## src/rtl/delay_mem_arbiter_if.sv

```systemverilog
// Signal bundle for delay_mem_arbiter: realtime port A, host readback port B,
// zero-fill clear engine and the single-read/single-write delay memory port.
interface delay_mem_arbiter_if #(
  parameter int data_width = 16,
  parameter int mem_size   = 16384
);
  localparam int addr_width = $clog2(mem_size);

  logic                  a_read_req;
  logic [addr_width-1:0] a_read_addr;
  logic [data_width-1:0] a_read_data;
  logic                  a_read_valid;
  logic                  a_write_req;
  logic [addr_width-1:0] a_write_addr;
  logic [data_width-1:0] a_write_data;
  logic                  a_write_ack;

  logic                  b_read_req;
  logic [addr_width-1:0] b_read_addr;
  logic [data_width-1:0] b_read_data;
  logic                  b_read_valid;
  logic                  b_busy;

  logic                  clear_req;
  logic [addr_width-1:0] clear_base;
  logic [addr_width:0]   clear_len;
  logic                  clear_busy;
  logic                  clear_done;

  logic [addr_width-1:0] mem_read_addr;
  logic                  mem_read_en;
  logic [data_width-1:0] mem_data_in;
  logic                  mem_write_en;
  logic [addr_width-1:0] mem_write_addr;
  logic [data_width-1:0] mem_write_data;

  // Requesters plus the memory macro
  modport master (
    output a_read_req, a_read_addr, a_write_req, a_write_addr, a_write_data,
           b_read_req, b_read_addr, clear_req, clear_base, clear_len, mem_data_in,
    input  a_read_data, a_read_valid, a_write_ack, b_read_data, b_read_valid, b_busy,
           clear_busy, clear_done, mem_read_addr, mem_read_en,
           mem_write_en, mem_write_addr, mem_write_data
  );

  // The arbiter itself
  modport slave (
    input  a_read_req, a_read_addr, a_write_req, a_write_addr, a_write_data,
           b_read_req, b_read_addr, clear_req, clear_base, clear_len, mem_data_in,
    output a_read_data, a_read_valid, a_write_ack, b_read_data, b_read_valid, b_busy,
           clear_busy, clear_done, mem_read_addr, mem_read_en,
           mem_write_en, mem_write_addr, mem_write_data
  );
endinterface

```

## src/rtl/delay_mem_arbiter.sv

```systemverilog
// Delay-memory port arbiter: A over B on the read port, A over the clear engine on the
// write port. Define DELAY_ARB_STATS_EN to enable the stall/wait statistics counters.
module delay_mem_arbiter #(
  parameter int data_width = 16,
  parameter int mem_size   = 16384
) (
  input  logic                clk,
  input  logic                reset_n,
  delay_mem_arbiter_if.slave  bus,
  output logic [15:0]         clear_stall_count,
  output logic [15:0]         b_wait_count
);
  localparam int addr_width = $clog2(mem_size);
  localparam int cnt_width  = addr_width + 1;
  localparam logic [cnt_width-1:0]  MEM_WORDS = cnt_width'(mem_size);
  localparam logic [addr_width-1:0] LAST_ADDR = addr_width'(mem_size - 1);

  typedef enum logic {IDLE = 1'b0, CLEAR = 1'b1} clr_state_e;

  clr_state_e            state, state_nxt;
  logic                  a_rd_go, b_rd_go, a_wr_go;
  logic                  a_rd_vld, b_rd_vld, a_wr_ack;
  logic                  b_pend;
  logic [addr_width-1:0] b_addr;
  logic                  clr_active, clr_wr_go, clr_last, clr_done_r;
  logic [cnt_width-1:0]  clr_cnt, clr_cnt_inc, clr_len, len_clamped;
  logic [addr_width-1:0] clr_ptr, base_mod;
  logic [data_width-1:0] wr_data;

  // ---------------- read port ----------------
  // Reset gating keeps every combinational output at zero while reset_n is low.
  assign a_rd_go = reset_n & bus.a_read_req;
  assign b_rd_go = reset_n & b_pend & ~bus.a_read_req;

  always_comb begin
    bus.mem_read_en   = a_rd_go | b_rd_go;
    bus.mem_read_addr = '0;
    if (a_rd_go)      bus.mem_read_addr = bus.a_read_addr;
    else if (b_rd_go) bus.mem_read_addr = b_addr;
  end

  always_ff @(posedge clk or negedge reset_n) begin
    if (!reset_n) begin
      a_rd_vld <= 1'b0;
      b_rd_vld <= 1'b0;
      a_wr_ack <= 1'b0;
      b_pend   <= 1'b0;
      b_addr   <= '0;
    end else begin
      a_rd_vld <= a_rd_go;
      b_rd_vld <= b_rd_go;
      a_wr_ack <= a_wr_go;
      // A request seen while one is pending (including its issue cycle) is dropped.
      if (b_rd_go) begin
        b_pend <= 1'b0;
      end else if (!b_pend && bus.b_read_req) begin
        b_pend <= 1'b1;
        b_addr <= bus.b_read_addr;
      end
    end
  end

  assign bus.a_read_valid = a_rd_vld;
  assign bus.a_read_data  = a_rd_vld ? bus.mem_data_in : '0;
  assign bus.b_read_valid = b_rd_vld;
  assign bus.b_read_data  = b_rd_vld ? bus.mem_data_in : '0;
  assign bus.b_busy       = b_pend;
  assign bus.a_write_ack  = a_wr_ack;

  // ---------------- write port ----------------
  assign a_wr_go = reset_n & bus.a_write_req;
  assign wr_data = a_wr_go ? bus.a_write_data : '0;

  always_comb begin
    bus.mem_write_en   = a_wr_go | clr_wr_go;
    bus.mem_write_data = wr_data;
    bus.mem_write_addr = '0;
    if (a_wr_go)        bus.mem_write_addr = bus.a_write_addr;
    else if (clr_wr_go) bus.mem_write_addr = clr_ptr;
  end

  // ---------------- clear engine ----------------
  generate
    if (mem_size == (1 << addr_width)) begin : g_pow2
      assign base_mod = bus.clear_base;
    end else begin : g_npow2
      assign base_mod = (bus.clear_base > LAST_ADDR) ?
                        bus.clear_base - LAST_ADDR - 1'b1 : bus.clear_base;
    end
  endgenerate

  assign len_clamped = (bus.clear_len > MEM_WORDS) ? MEM_WORDS : bus.clear_len;
  assign clr_cnt_inc = clr_cnt + cnt_width'(1);

  always_ff @(posedge clk or negedge reset_n) begin
    if (!reset_n) state <= IDLE;
    else          state <= state_nxt;
  end

  always_comb begin
    state_nxt = state;
    case (state)
      IDLE:    if (bus.clear_req && bus.clear_len != '0) state_nxt = CLEAR;
      CLEAR:   if (clr_last) state_nxt = IDLE;
      default: state_nxt = IDLE;
    endcase
  end

  always_comb begin
    clr_active     = (state == CLEAR);
    clr_wr_go      = clr_active & ~bus.a_write_req;
    clr_last       = clr_wr_go & (clr_cnt_inc == clr_len);
    bus.clear_busy = clr_active;
    bus.clear_done = clr_done_r;
  end

  always_ff @(posedge clk or negedge reset_n) begin
    if (!reset_n) begin
      clr_cnt    <= '0;
      clr_len    <= '0;
      clr_ptr    <= '0;
      clr_done_r <= 1'b0;
    end else begin
      clr_done_r <= 1'b0;
      if (state == IDLE) begin
        if (bus.clear_req) begin
          if (bus.clear_len == '0) begin
            clr_done_r <= 1'b1;
          end else begin
            clr_cnt <= '0;
            clr_len <= len_clamped;
            clr_ptr <= base_mod;
          end
        end
      end else if (clr_wr_go) begin
        clr_cnt    <= clr_cnt_inc;
        clr_ptr    <= (clr_ptr == LAST_ADDR) ? '0 : clr_ptr + 1'b1;
        clr_done_r <= clr_last;
      end
    end
  end

  // ---------------- statistics ----------------
`ifdef DELAY_ARB_STATS_EN
  always_ff @(posedge clk or negedge reset_n) begin
    if (!reset_n) begin
      clear_stall_count <= '0;
      b_wait_count      <= '0;
    end else begin
      if (clr_active && bus.a_write_req && clear_stall_count != 16'hFFFF)
        clear_stall_count <= clear_stall_count + 16'd1;
      if (b_pend && bus.a_read_req && b_wait_count != 16'hFFFF)
        b_wait_count <= b_wait_count + 16'd1;
    end
  end
`else
  assign clear_stall_count = '0;
  assign b_wait_count      = '0;
`endif

endmodule
```

## src/flat_wrapper.sv

```systemverilog
// flat-port wrapper written by rule: the top's interface ports become plain ports
module delay_mem_arbiter_flat 
#(
  parameter int data_width = 16,
  parameter int mem_size   = 16384
)
  (clk, reset_n, clear_stall_count, b_wait_count, bus_a_read_req, bus_a_read_addr, bus_a_write_req, bus_a_write_addr, bus_a_write_data, bus_b_read_req, bus_b_read_addr, bus_clear_req, bus_clear_base, bus_clear_len, bus_mem_data_in, bus_a_read_data, bus_a_read_valid, bus_a_write_ack, bus_b_read_data, bus_b_read_valid, bus_b_busy, bus_clear_busy, bus_clear_done, bus_mem_read_addr, bus_mem_read_en, bus_mem_write_en, bus_mem_write_addr, bus_mem_write_data);
  delay_mem_arbiter_if #(.data_width(data_width), .mem_size(mem_size)) bus_i ();
  input  logic clk;
  input  logic reset_n;
  output logic [15:0] clear_stall_count;
  output logic [15:0] b_wait_count;
  input wire logic [$bits(bus_i.a_read_req)-1:0] bus_a_read_req;
  input wire logic [$bits(bus_i.a_read_addr)-1:0] bus_a_read_addr;
  input wire logic [$bits(bus_i.a_write_req)-1:0] bus_a_write_req;
  input wire logic [$bits(bus_i.a_write_addr)-1:0] bus_a_write_addr;
  input wire logic [$bits(bus_i.a_write_data)-1:0] bus_a_write_data;
  input wire logic [$bits(bus_i.b_read_req)-1:0] bus_b_read_req;
  input wire logic [$bits(bus_i.b_read_addr)-1:0] bus_b_read_addr;
  input wire logic [$bits(bus_i.clear_req)-1:0] bus_clear_req;
  input wire logic [$bits(bus_i.clear_base)-1:0] bus_clear_base;
  input wire logic [$bits(bus_i.clear_len)-1:0] bus_clear_len;
  input wire logic [$bits(bus_i.mem_data_in)-1:0] bus_mem_data_in;
  output wire logic [$bits(bus_i.a_read_data)-1:0] bus_a_read_data;
  output wire logic [$bits(bus_i.a_read_valid)-1:0] bus_a_read_valid;
  output wire logic [$bits(bus_i.a_write_ack)-1:0] bus_a_write_ack;
  output wire logic [$bits(bus_i.b_read_data)-1:0] bus_b_read_data;
  output wire logic [$bits(bus_i.b_read_valid)-1:0] bus_b_read_valid;
  output wire logic [$bits(bus_i.b_busy)-1:0] bus_b_busy;
  output wire logic [$bits(bus_i.clear_busy)-1:0] bus_clear_busy;
  output wire logic [$bits(bus_i.clear_done)-1:0] bus_clear_done;
  output wire logic [$bits(bus_i.mem_read_addr)-1:0] bus_mem_read_addr;
  output wire logic [$bits(bus_i.mem_read_en)-1:0] bus_mem_read_en;
  output wire logic [$bits(bus_i.mem_write_en)-1:0] bus_mem_write_en;
  output wire logic [$bits(bus_i.mem_write_addr)-1:0] bus_mem_write_addr;
  output wire logic [$bits(bus_i.mem_write_data)-1:0] bus_mem_write_data;
  assign bus_i.a_read_req = bus_a_read_req;
  assign bus_i.a_read_addr = bus_a_read_addr;
  assign bus_i.a_write_req = bus_a_write_req;
  assign bus_i.a_write_addr = bus_a_write_addr;
  assign bus_i.a_write_data = bus_a_write_data;
  assign bus_i.b_read_req = bus_b_read_req;
  assign bus_i.b_read_addr = bus_b_read_addr;
  assign bus_i.clear_req = bus_clear_req;
  assign bus_i.clear_base = bus_clear_base;
  assign bus_i.clear_len = bus_clear_len;
  assign bus_i.mem_data_in = bus_mem_data_in;
  assign bus_a_read_data = bus_i.a_read_data;
  assign bus_a_read_valid = bus_i.a_read_valid;
  assign bus_a_write_ack = bus_i.a_write_ack;
  assign bus_b_read_data = bus_i.b_read_data;
  assign bus_b_read_valid = bus_i.b_read_valid;
  assign bus_b_busy = bus_i.b_busy;
  assign bus_clear_busy = bus_i.clear_busy;
  assign bus_clear_done = bus_i.clear_done;
  assign bus_mem_read_addr = bus_i.mem_read_addr;
  assign bus_mem_read_en = bus_i.mem_read_en;
  assign bus_mem_write_en = bus_i.mem_write_en;
  assign bus_mem_write_addr = bus_i.mem_write_addr;
  assign bus_mem_write_data = bus_i.mem_write_data;
  delay_mem_arbiter #(.data_width(data_width), .mem_size(mem_size)) u_core (.clk(clk), .reset_n(reset_n), .bus(bus_i), .clear_stall_count(clear_stall_count), .b_wait_count(b_wait_count));
endmodule
```

## config.mk

```make
export PLATFORM = ihp-sg13g2
export DESIGN_NAME = delay_mem_arbiter_flat
export DESIGN_NICKNAME = d
export VERILOG_FILES = /design/src/rtl/delay_mem_arbiter_if.sv /design/src/rtl/delay_mem_arbiter.sv /design/src/flat_wrapper.sv
export SDC_FILE = /design/constraint.sdc
export NUM_CORES = 1
export LEC_CHECK = 0
export BUFFER_PORTS_ARGS = -buffer_cell sg13g2_buf_2
export CAP_MARGIN = 5
export CORE_ASPECT_RATIO = 1.1
export CORE_UTILIZATION = 30
export DETAILED_ROUTE_END_ITERATION = 7
export PLACE_DENSITY = 0.54
export SLEW_MARGIN = 20
export SYNTH_ARGS = -nofsm -noshare
export SYNTH_HDL_FRONTEND = slang
export SYNTH_SLANG_ARGS = --single-unit
```

## constraint.sdc

```tcl
create_clock -name clk -period 3.6 [get_ports clk]
set_clock_uncertainty 0.15 [all_clocks]
set_input_delay 0 -clock clk [delete_from_list [all_inputs] [get_ports clk]]
set_output_delay 0 -clock clk [all_outputs]
set_load 0.005 [all_outputs]
```

# After elaboration in Yosys (flattened, before gate mapping)
# Index checks and enable logic that the tools add are counted.
dict set report word_totals {
  n_memories 0
  output_inout_bits 116
  word_cells 66
  ramBits 0
  latch_bits 0
  rom_bits 0
  inputBits 109
  ff_bits 64
}
dict set report op_classes {
  muxes 26
  n_shift 0
  div_mod_pow 0
  n_reduce_logical 10
  bitwise 13
  order_cmp 1
  multipliers 0
  n_eq_ne 4
  n_addsub 2
}
# op count
set ops {}
lappend ops {{14-bit two-way mux} 9}
lappend ops {{15-bit two-way mux} 5}
lappend ops {{16-bit two-way mux} 3}
lappend ops {{15-bit by 1-bit adder with 15-bit output (second input constant)} 1}
lappend ops {{15-bit equality test} 1}
lappend ops {{15-bit > comparator (second input constant)} 1}
lappend ops {{15-bit zero test} 1}
lappend ops {{15-bit nonzero test} 1}
lappend ops {{14-bit by 1-bit adder with 14-bit output (second input constant)} 1}
lappend ops {{14-bit equality test (second input constant)} 1}
lappend ops {{1-bit two-way mux} 8}
lappend ops {{1-bit bitwise AND} 6}
lappend ops {{3-bit AND reduction} 2}
lappend ops {{1-bit inverter} 5}
lappend ops {{2-bit nonzero test} 2}
lappend ops {{1-bit logical AND} 2}
lappend ops {{2-bit by 1-bit inequality test with 1-bit output (second input constant)} 1}
lappend ops {{2-bit inequality test (second input constant)} 1}
lappend ops {{1-bit OR} 2}
lappend ops {{1-bit case mux with 2 select lines} 1}
lappend ops {{2-bit AND reduction} 1}
lappend ops {{1-bit zero test} 1}

# Logic depth before layout (Yosys ltp)
# Gate-level depths: netlist of run 1.
dict set report depth {
  word_depth 5
  ltp_mapped 10
  mapped_depth_nobuf 6
}

# Least setup slack after synthesis of run 1
# Ideal clock, no wire load.
dict set report synth_timing {
  path_type {register -> register}
  startpoint {register u_core.clr_cnt[1]}
  endpoint {register u_core.clr_done_r, in the netlist u_core.bus.clear_done}
  required_time_ps 3333
  arrival_ps 1137
  stages_incl_launch_ff 9
  setup_time_ps 117
  synth_period_minus_slack_ps 1404
  n_path_buf 2
  slack_ps 2196
  cell_sequence {dfrbpq_1 -> buf_16 -> nand4_1 -> buf_4 -> nor4_2 -> mux2_1 -> nand4_1 -> nor4_2 -> a21o_1}
}
dict set report synth_via {
  elab_chain_len 5
}
# element line_no
set synth_rtl {}
lappend synth_rtl {{start, declared} delay_mem_arbiter.sv:26} ;# logic [cnt_width-1:0] clr_cnt, clr_cnt_inc, clr_len, len_clamped;
lappend synth_rtl {{start signal, assigned} delay_mem_arbiter.sv:136} ;# clr_cnt <= clr_cnt_inc;
lappend synth_rtl {{15-bit by 1-bit adder with 15-bit output} delay_mem_arbiter.sv:93} ;# assign clr_cnt_inc = clr_cnt + cnt_width'(1);
lappend synth_rtl {{15-bit equality test} delay_mem_arbiter.sv:112} ;# clr_last = clr_wr_go & (clr_cnt_inc == clr_len);
lappend synth_rtl {{1-bit bitwise AND} delay_mem_arbiter.sv:112}
lappend synth_rtl {{1-bit two-way mux} delay_mem_arbiter.sv:135} ;# end else if (clr_wr_go) begin
lappend synth_rtl {{1-bit two-way mux} delay_mem_arbiter.sv:125} ;# if (state == IDLE) begin
lappend synth_rtl {{end signal, assigned} delay_mem_arbiter.sv:138} ;# clr_done_r <= clr_last;
lappend synth_rtl {{end, declared} delay_mem_arbiter.sv:25} ;# logic clr_active, clr_wr_go, clr_last, clr_done_r;
# Every way passes these cells.
# A chain may end at the register's enable or synchronous reset.

# Worst setup path in the final report of run 1
dict set report layout_timing {
  startpoint {input bus_clear_len[8]}
  endpoint {register u_core.clr_len[3]}
}
dict set report layout_via {
  elab_chain_len 3
  elab_cells_between_ends 5
  classes_between {1 x order compare; 1 x mux; 1 x bitwise; 2 x reduce/logical}
}
# element line_no
set layout_rtl {}
lappend layout_rtl {{start, declared} flat_wrapper.sv:22} ;# input wire logic [$bits(bus_i.clear_len)-1:0] bus_clear_len;
lappend layout_rtl {{branches (longest 3 deep; another with 15-bit > comparator)} n/a}
lappend layout_rtl {{end signal, assigned} delay_mem_arbiter.sv:131} ;# clr_len <= len_clamped;
lappend layout_rtl {{end, declared} delay_mem_arbiter.sv:26}
# Parallel ways; which one is timed is not known.

==> impl_metrics.env, run 1 <==
export IMPL_status="complete, but fails checks"
export IMPL_violations="max-fanout violations"
export IMPL_initial_core_util_pct=30.8
export IMPL_critPathCaptureType="register"
export IMPL_synthTopCellsByArea="dfrbpq_1 38%, and2_1 6.8%, mux2_1 5.7%"
export IMPL_clock_latency_ps=290
export IMPL_fin_nets=947
export IMPL_cts_buffers=17
export IMPL_syn_inst=566
export IMPL_crit_chain="dlygate4sd3_1, buf_2, nor4_2, nand4_1, o21ai_1, buf_1, buf_1, buf_1, buf_1, buf_1, nand2_1, o21ai_1"
export IMPL_place_area_sq_um=9570
export IMPL_die_area_sq_um=40400
export IMPL_ctsResizeCount=0
export IMPL_syn_to_final_growth_pct=38.4
export IMPL_vdd_drop_max_mv=3.12
export IMPL_drive_above_1_share_pct=26.6
export IMPL_ioPinCount=225
export IMPL_io_buffers=192
export IMPL_hold_worst_slack_ps=38.2
export IMPL_syn_avg_cell_area_sq_um=14.6
export IMPL_dp_cells=751
export IMPL_required_ps=3610
export IMPL_fp_row_count=45
export IMPL_final_cells=836
export IMPL_slew_violations=0
export IMPL_grt_setup_unrepaired="false"
export IMPL_p_leak_nw=1050
export IMPL_maxCapViolations=0
export IMPL_crit_buf_inv=7
export IMPL_synth_area_leader_cell="dfrbpq_1"
export IMPL_finalCriticalPeriod_ps=2070
export IMPL_drtPass1Iterations=4
export IMPL_diodes=0
export IMPL_postLayoutCellArea_sq_um=11400
export IMPL_antenna_found_initial=0
export IMPL_avgRoutedWirePerCell_microns=25.7
export IMPL_drt_total_wl_microns=21500
export IMPL_worst_hold_path_type="in -> out"
export IMPL_overflow=0
export IMPL_yosysWarnings=1
export IMPL_hold_violations=0
export IMPL_ys_top_cells_by_count="64 x dfrbpq_1, 62 x and2_1, 54 x buf_1"
export IMPL_taps=0
export IMPL_synth_most_common_cell="dfrbpq_1"
export IMPL_maxSlewHeadroom_pct=79.6
export IMPL_ys_flop_type="dfrbpq_1"
export IMPL_dieWidth_microns=193
export IMPL_power_density_nw_per_um2=249
export IMPL_holdBufCountCts=68
export IMPL_fmax_ghz=0.484
export IMPL_cp_common_cell="buf_1"
export IMPL_grt_max_degree=17
export IMPL_period_share_pct=57.4
export IMPL_dieHeight_microns=209
export IMPL_drtAntennaViolNets=0
export IMPL_cp_slowest_stage_delay_ps=370
export IMPL_synth_seq_area_share_pct=38.0
export IMPL_fanout_violations=1
export IMPL_path_class="in -> reg"
export IMPL_critPathTopFamily="buffers and inverters"
export IMPL_place_congestion=0.566
export IMPL_yosys_area_top_type_share_pct=38.0
export IMPL_drc=0
export IMPL_cts_setup_buffers=0
export IMPL_grt_pass1_wl_microns=32700
export IMPL_tns_ps=0
export IMPL_worst_ep_arrival_time_ps=2080
export IMPL_grt_pass1_vias=4815
export IMPL_cp_start_kind="input port"
export IMPL_cts_root_buf="buf_8"
export IMPL_vias=4577
export IMPL_crit_slowest_cell="dlygate4sd3_1"
export IMPL_ys_types=36
export IMPL_worst_pin_slew_ps=511
export IMPL_hpwl_microns=17200
export IMPL_core_area_sq_um=26900
export IMPL_finalSetupViolations=0
export IMPL_drt_initial_drc_count=167
export IMPL_vias_per_cell=5.47
export IMPL_cts_tree="built"
export IMPL_cts_sinks=64
export IMPL_path_max_fanout=8
export IMPL_clk_pin_slew_ps=30
export IMPL_cts_max_path_buffers=2
export IMPL_syn_area_sq_um=8260
export IMPL_grt_usage_pct=6.86
export IMPL_synth_seq_cells=64
export IMPL_cts_htree_levels=4
-- state kept, by name, indices dropped and copies added, names as in the netlist --
signal	count
u_core.b_addr	14
u_core.bus.a_read_valid	1
u_core.bus.a_write_ack	1
u_core.bus.b_busy	1
u_core.bus.b_read_valid	1
u_core.bus.clear_busy	1
u_core.bus.clear_done	1
u_core.clr_cnt	15
u_core.clr_len	15
u_core.clr_ptr	14
-- cells in the final DEF (no fill, tap or decap), types with 3 or more instances in the layout --
| cell type | n |
|---|---|
| nor2b_1 | 9 |
| buf_2 | 192 |
| and4_1 | 3 |
| xnor2_1 | 10 |
| nor3_1 | 5 |
| buf_16 | 16 |
| mux2_1 | 26 |
| nand3_1 | 5 |
| dfrbpq_1 | 64 |
| a21o_1 | 7 |
| or2_1 | 3 |
| nand4_1 | 13 |
| buf_1 | 45 |
| tielo | 32 |
| xor2_1 | 3 |
| and2_1 | 62 |
| a22oi_1 | 33 |
| a21oi_1 | 16 |
| a221oi_1 | 14 |
| inv_1 | 47 |
| and3_1 | 6 |
| nand2b_1 | 24 |
| nor4_2 | 6 |
| o21ai_1 | 44 |
| nand2_1 | 35 |
| dlygate4sd3_1 | 68 |
| nor2_1 | 36 |
-- worst register-to-register path: cells and delay by family, from the launching register on --
family | cells | stage delay (ps)
flops | 1 | 200
buf+inv | 3 | 790
compound gates | 1 | 160
simple gates | 2 | 590
-- routing by layer --
metal	global-route usage [%]	up-vias	wire length (microns)
Metal1	-	2422	-
Metal2	16.6	2121	11000
Metal3	11.3	34	10400
Metal4	0	0	160
Metal5	0	-	0
-- per-stage QoR --
stage               utilization [%]  total power [mW]  setup WS (ps)
CTS                            42.6              2.86           1570
global placement               35.6              1.86           1700
detailed placement             35.6              1.87           1640
floorplan                         -              1.78           2200
finish                         42.6              2.85           1530
global route                   42.6              2.99           1350
-- worst paths after layout --
kind	startpoint	to	cells past startpoint	slack (ps)
worst max-delay path	bus_clear_len[8]	u_core.clr_len[3]	12	1530
worst min-delay path	bus_a_write_data[15]	bus_mem_write_data[15]	3	40
worst max register to register	u_core.bus.clear_busy	u_core.clr_ptr[8]	6	1590
worst min register to register	u_core.clr_cnt[9]	u_core.clr_cnt[9]	1	110
max in group asynchronous	reset_n	u_core.clr_len[12]	5	2300
min in group asynchronous	reset_n	u_core.clr_ptr[9]	2	180
-- report_power, final --
group          switching [mW]  internal (mW)  total [mW]
sequential              0.109           1.19        1.30
combinational           0.296          0.338       0.634
clock                   0.251          0.663       0.915
total                   0.656           2.19        2.85
-- cell families (layout without fill, tap and decap cells) --
kind of cell    after synthesis  in the layout  share of synthesized area, %
simple gates                217            217                          24.3
buf+inv                     130            369                          15.0
compound gates              115            115                          14.6
flops                        64             64                          38.0
mux                          26             26                          5.71
xor+xnor                     13             13                          2.28
other cells                   1             32                        0.0879
-- final cells by class --
class,instances,area (sq um)
Clock buffer,17,749
Fill cell,1629,15400
Inverter,47,256
Multi-Input combinational cell,371,3880
Sequential cell,64,3140
Tie cell,32,232
Timing Repair Buffer,305,3180
Power figures use the tool's default switching activity.
==> inputs of run 2 (changes only) <==
==> constraint.sdc (replaced) <==
create_clock -name clk -period 2.16 [get_ports clk]
set_clock_uncertainty 0.15 [all_clocks]
set_input_delay 0 -clock clk [delete_from_list [all_inputs] [get_ports clk]]
set_output_delay 0 -clock clk [all_outputs]
set_load 0.005 [all_outputs]
==> run 2 against run 1 <==
  * The run still ends with max-fanout violations unresolved
  * Clock power rose by 67%
  * Cell area fell by 0.46%
  * Count of clock-buffer cells in the layout did not move
  * Sequential power rose by 66%
  * Largest power group unchanged
  * Cell count fell by 0.12%
  * Die area did not move
  * Critical path depth fell by 3
  * Global-route usage barely moved
  * Setup slack got worse by 1300 ps
==> impl_metrics.env, run 2 (synthesized netlist as in run 1, its figures left out) <==
export IMPL_status="complete, but fails checks"
export IMPL_violations="max-fanout violations"
export IMPL_worst_hold_path_type="in -> out"
export IMPL_drive_above_1_share_pct=26.6
export IMPL_grt_pass1_wl_microns=32600
export IMPL_fp_row_count=45
export IMPL_fmax_ghz=0.514
export IMPL_drc=0
export IMPL_final_common_cell="buf_2"
export IMPL_crit_slowest_cell="dlygate4sd3_1"
export IMPL_finalCriticalPeriod_ps=1950
export IMPL_vias_per_cell=5.51
export IMPL_vdd_drop_max_mv=4.19
export IMPL_crit_chain="dlygate4sd3_1, buf_2, nor4_2, nand4_1, xor2_1, nand3_1, dlygate4sd3_1, o21ai_1, dlygate4sd3_1"
export IMPL_finalSetupViolations=0
export IMPL_seq_area_sq_um=3140
export IMPL_antenna_found_initial=0
export IMPL_syn_to_final_growth_pct=37.8
export IMPL_p_sw_mw=1.09
export IMPL_path_max_fanout=5
export IMPL_hpwl_microns=17200
export IMPL_cts_root_buf="buf_8"
export IMPL_clock_latency_ps=290
export IMPL_cp_common_cell="dlygate4sd3_1"
export IMPL_dieHeight_microns=209
export IMPL_grt_max_degree=17
export IMPL_ioPinCount=225
export IMPL_reg_top3="u_core.clr_cnt: 15 flops, u_core.clr_len: 15 flops"
export IMPL_path_class="in -> reg"
export IMPL_dp_cells=754
export IMPL_cts_sinks=64
export IMPL_postLayoutCellArea_sq_um=11400
export IMPL_tns_ps=0
export IMPL_cp_slowest_stage_delay_ps=410
export IMPL_grt_usage_pct=6.86
export IMPL_worst_pin_slew_ps=476
export IMPL_dieWidth_microns=193
export IMPL_p_sw_share_pct=22.9
export IMPL_cts_htree_levels=4
export IMPL_taps=0
export IMPL_required_ps=2180
export IMPL_fanout_violations=1
export IMPL_cts_tree="built"
export IMPL_drtAntennaViolNets=0
export IMPL_clk_pin_slew_ps=30
export IMPL_final_cell_mix="192 x buf_2, 64 x dfrbpq_1, 63 x dlygate4sd3_1, 62 x and2_1, 49 x buf_1"
export IMPL_power_density_nw_per_um2=417
export IMPL_drt_initial_drc_count=226
export IMPL_cts_buffers=17
export IMPL_initial_core_util_pct=30.8
export IMPL_maxSlewHeadroom_pct=81.0
export IMPL_drtPass1Iterations=4
export IMPL_overflow=0
export IMPL_cp_start_kind="input port"
export IMPL_place_congestion=0.573
export IMPL_avgRoutedWirePerCell_microns=25.8
export IMPL_power_frac_comb_pct=22.2
export IMPL_fin_nets=946
export IMPL_place_area_sq_um=9590
export IMPL_vias=4601
export IMPL_core_area_sq_um=26900
export IMPL_io_buffers=192
export IMPL_maxCapViolations=0
export IMPL_worst_ep_arrival_time_ps=1970
export IMPL_grt_pass1_vias=4775
export IMPL_pwr_share_seq_pct=45.6
export IMPL_grt_setup_unrepaired="false"
export IMPL_critPathCaptureType="register"
export IMPL_multi_input_area_sq_um=3880
export IMPL_total_power_mw=4.75
export IMPL_hold_violations=0
export IMPL_p_clk_share_pct=32.2
export IMPL_final_cells=835
export IMPL_period_share_pct=90.1
export IMPL_intPower_mw=3.66
export IMPL_num_fill_cells=1665
export IMPL_diodes=0
export IMPL_die_area_sq_um=40400
export IMPL_p_leak_nw=1050
export IMPL_drt_total_wl_microns=21500
export IMPL_cts_max_path_buffers=2
export IMPL_slew_violations=0
export IMPL_ctsResizeCount=0
## run 2: cell types whose count changed in the layout (fill, tap and decap cells not counted), sizes merged
cell         before  now
dlygate4sd3      68   63
buf             254  258
## run 2: worst max-delay path: cells and delay by family
family / cells / cell delay (ps)
AND/OR/NAND/NOR: 3 / 530
XOR/XNOR: 1 / 140
buffers and inverters: 4 / 1250
AO/OA/AOI/OAI: 1 / 40
## run 2: final cells by class
| class | count | share of cell area, % |
|---|---|---|
| multi-input cells | 371 | 34.1 |
| flip-flops and latches | 64 | 27.6 |
| repair buffers | 304 | 27.5 |
| clock buffers | 17 | 6.58 |
| inverters | 47 | 2.25 |
| tie cells | 32 | 2.04 |
## run 2: power groups by stage
stage | Combinational, mW | Clock, mW | Sequential (mW)
2_1_floorplan | 0.863 | 0 | 2.10
3_3_place_gp | 0.918 | 0 | 2.18
3_5_place_dp | 0.935 | 0 | 2.18
4_1_cts | 1.05 | 1.56 | 2.17
5_1_grt | 1.17 | 1.62 | 2.20
6_report | 1.05 | 1.53 | 2.16
## run 2: layer usage
layer	GRT usage (%)	wire length, microns
Metal5	0	0
Metal4	0	186
Metal3	11.0	10100
Metal2	16.9	11200
## run 2: worst paths after layout
path | start | end | slack (ps) | cells after the start
worst min register to register | u_core.clr_len[6] | u_core.clr_len[6] | 140 | 2
min in group asynchronous | reset_n | u_core.clr_ptr[10] | 170 | 2
worst max register to register | u_core.clr_ptr[0] | u_core.clr_ptr[11] | 310 | 7
worst min-delay path | bus_a_write_data[5] | bus_mem_write_data[5] | 40 | 3
worst max-delay path | bus_clear_len[0] | u_core.clr_len[10] | 210 | 9
max in group asynchronous | reset_n | u_core.b_addr[13] | 910 | 5
## run 2: repair_timing
item,in CTS,in global routing
hold buffers,63,0
setup buffers,0,1
hold endpoints to repair,57,0
setup endpoints to repair,0,2
## run 2: metrics by stage
stage               worst slack, ps  utilization (%)  hold WS (ps)
floorplan                       756                -         -93.0
global placement                388             35.7          14.8
detailed placement              357             35.7          15.8
CTS                             131             42.3          41.7
global route                   44.0             42.4          48.2
finish                          213             42.4          39.8
==> inputs of run 3 (changes only) <==
--- a/config.mk
+++ b/config.mk
@@ -8,9 +8,11 @@
 export BUFFER_PORTS_ARGS = -buffer_cell sg13g2_buf_2
 export CAP_MARGIN = 5
 export CORE_ASPECT_RATIO = 1.1
+export CORE_MARGIN = 22
 export CORE_UTILIZATION = 30
 export DETAILED_ROUTE_END_ITERATION = 7
 export PLACE_DENSITY = 0.54
+export REMOVE_ABC_BUFFERS = 1
 export SLEW_MARGIN = 20
 export SYNTH_ARGS = -nofsm -noshare
 export SYNTH_HDL_FRONTEND = slang
==> run 3 against run 2 <==
  * The run still ends with max-fanout violations unresolved
  * Critical endpoint is now u_core.clr_ptr[8]
  * Power barely moved
  * Fmax is 3.4% lower
  * Register-to-register slack about the same
  * Utilization down 0.074 points
  * Cell count rose by 0.24%
  * Cell area shrank 0.17%
  * First-iteration DRC count shrank 9.7%
==> impl_metrics.env, run 3 (synthesized netlist as in run 1, its figures left out) <==
export IMPL_fmax_ghz=0.496
export IMPL_cts_root_buf="buf_8"
export IMPL_cp_depth=11
export IMPL_initial_core_util_pct=30.8
export IMPL_drive_above_1_share_pct=26.6
export IMPL_hold_violations=0
export IMPL_dieWidth_microns=202
export IMPL_seq_area_sq_um=3140
export IMPL_cts_sinks=64
export IMPL_worst_pin_slew_ps=384
export IMPL_vdd_drop_max_mv=9.36
export IMPL_slew_violations=0
export IMPL_critPathCaptureType="register"
export IMPL_grt_pass1_wl_microns=33800
export IMPL_timing_rr_end="u_core.clr_ptr[8]"
export IMPL_diodes=0
export IMPL_hpwl_microns=18600
export IMPL_drt_total_wl_microns=22700
export IMPL_clock_latency_ps=290
export IMPL_avgRoutedWirePerCell_microns=27.2
export IMPL_fin_nets=948
export IMPL_multi_input_area_sq_um=3880
export IMPL_clk_pin_slew_ps=30
export IMPL_drtPass1Iterations=4
export IMPL_taps=0
export IMPL_cts_buffers=17
export IMPL_drc=0
export IMPL_critPathTopFamily="buffers and inverters"
export IMPL_crit_slowest_cell="dlygate4sd3_1"
export IMPL_grt_usage_pct=6.75
export IMPL_postLayoutCellArea_sq_um=11400
export IMPL_finalCriticalPeriod_ps=2020
export IMPL_maxCapViolations=0
export IMPL_r2r_cells=7
export IMPL_die_area_sq_um=44100
export IMPL_drt_initial_drc_count=204
export IMPL_fanout_violations=1
export IMPL_cp_slowest_stage_delay_ps=400
export IMPL_p_leak_nw=1060
export IMPL_core_area_sq_um=26900
export IMPL_cts_htree_levels=4
export IMPL_period_share_pct=93.3
export IMPL_finalSetupViolations=0
export IMPL_required_ps=2180
export IMPL_fp_row_count=45
export IMPL_cts_tree="built"
export IMPL_antenna_found_initial=0
export IMPL_final_cell_mix="193 x buf_2, 64 x dfrbpq_1, 62 x and2_1, 59 x dlygate4sd3_1, 54 x buf_1"
export IMPL_tns_ps=0
export IMPL_worst_ep_arrival_time_ps=2040
export IMPL_path_class="in -> reg"
export IMPL_ioPinCount=225
export IMPL_hold_worst_slack_ps=41.5
export IMPL_r2r_start="u_core.bus.clear_busy"
export IMPL_overflow=0
export IMPL_r2r_setup_slack_ps=300
export IMPL_place_area_sq_um=9630
export IMPL_worst_hold_path_type="in -> out"
export IMPL_dieHeight_microns=218
export IMPL_cp_start_kind="input port"
export IMPL_ctsResizeCount=0
export IMPL_crit_buf_inv=6
export IMPL_final_common_cell="buf_2"
export IMPL_grt_setup_unrepaired="false"
export IMPL_reg_top3="u_core.clr_cnt: 15 flops, u_core.clr_len: 15 flops"
export IMPL_status="complete, but fails checks"
export IMPL_maxSlewHeadroom_pct=84.7
export IMPL_syn_to_final_growth_pct=37.5
export IMPL_place_congestion=0.659
export IMPL_dp_cells=759
export IMPL_crit_end="u_core.clr_ptr[8]"
export IMPL_vias=4637
export IMPL_crit_chain="dlygate4sd3_1, buf_2, nor4_2, nand4_1, buf_2, o21ai_1, and2_1, buf_1, buf_1, a221oi_1, dlygate4sd3_1"
export IMPL_final_cells=837
export IMPL_violations="max-fanout violations"
export IMPL_path_max_fanout=7
export IMPL_power_density_nw_per_um2=418
export IMPL_startpoint="bus_clear_len[8]"
export IMPL_io_buffers=192
export IMPL_drtAntennaViolNets=0
export IMPL_grt_pass1_vias=4655
export IMPL_cts_max_path_buffers=2
export IMPL_fin_util_pct=42.3
export IMPL_grt_max_degree=17
export IMPL_num_fill_cells=1633
export IMPL_vias_per_cell=5.54
[run 3: changes by cell type in the layout (fill, tap and decap cells not counted), sizes merged]
cell	before	now
buf	258	264
dlygate4sd3	63	59
[run 3: worst register-to-register path, stage delays in order, from the launching register on]
cell           delay, ps
dfrbpq_1             210
nor2b_1              220
o21ai_1              130
and2_1               160
buf_1                160
buf_1                150
a221oi_1             170
dlygate4sd3_1        400
[run 3: cell type report]
type | count | share of cell area [%]
timing repair buffer | 306 | 27.3
clock buffer | 17 | 6.60
sequential | 64 | 27.6
tie | 32 | 2.04
inverter | 47 | 2.25
multi-input combinational | 371 | 34.2
[run 3: worst min-delay path by stage]
stage	from	end	depth (start not counted)	slack [ps]
floorplan	reset_n	bus_mem_read_en	2	-90
global placement	bus_clear_len[10]	u_core.clr_len[10]	3	30
detailed placement	bus_b_read_req	u_core.bus.b_busy	3	40
CTS	bus_a_write_data[9]	bus_mem_write_data[9]	3	40
global route	bus_a_write_data[8]	bus_mem_write_data[8]	3	40
finish	bus_a_write_data[5]	bus_mem_write_data[5]	3	40
[run 3: layer usage]
metal	global-route usage [%]	vias up	routed length, microns
Metal3	11.4	65	10700
Metal1	-	2429	-
Metal5	0	-	0
Metal4	0.0800	0	436
Metal2	16.0	2143	11600
[run 3: what timing repair did]
item | in CTS | in global routing
hold buffers | 59 | 0
endpoints found under the hold margin | 51 | 0
setup buffers | 0 | 2
setup endpoints to repair | 0 | 1
[run 3: where the power goes]
group	internal [mW]	switching (mW)
clock	1.11	0.428
sequential	1.99	0.181
combinational	0.550	0.492
[run 3: stage by stage]
stage | setup slack (ps) | total power [mW]
4_1_cts | 40.1 | 4.77
6_report | 144 | 4.74
5_1_grt | 57.0 | 4.96
2_1_floorplan | -376 | 2.73
3_3_place_gp | 443 | 3.11
3_5_place_dp | 425 | 3.13
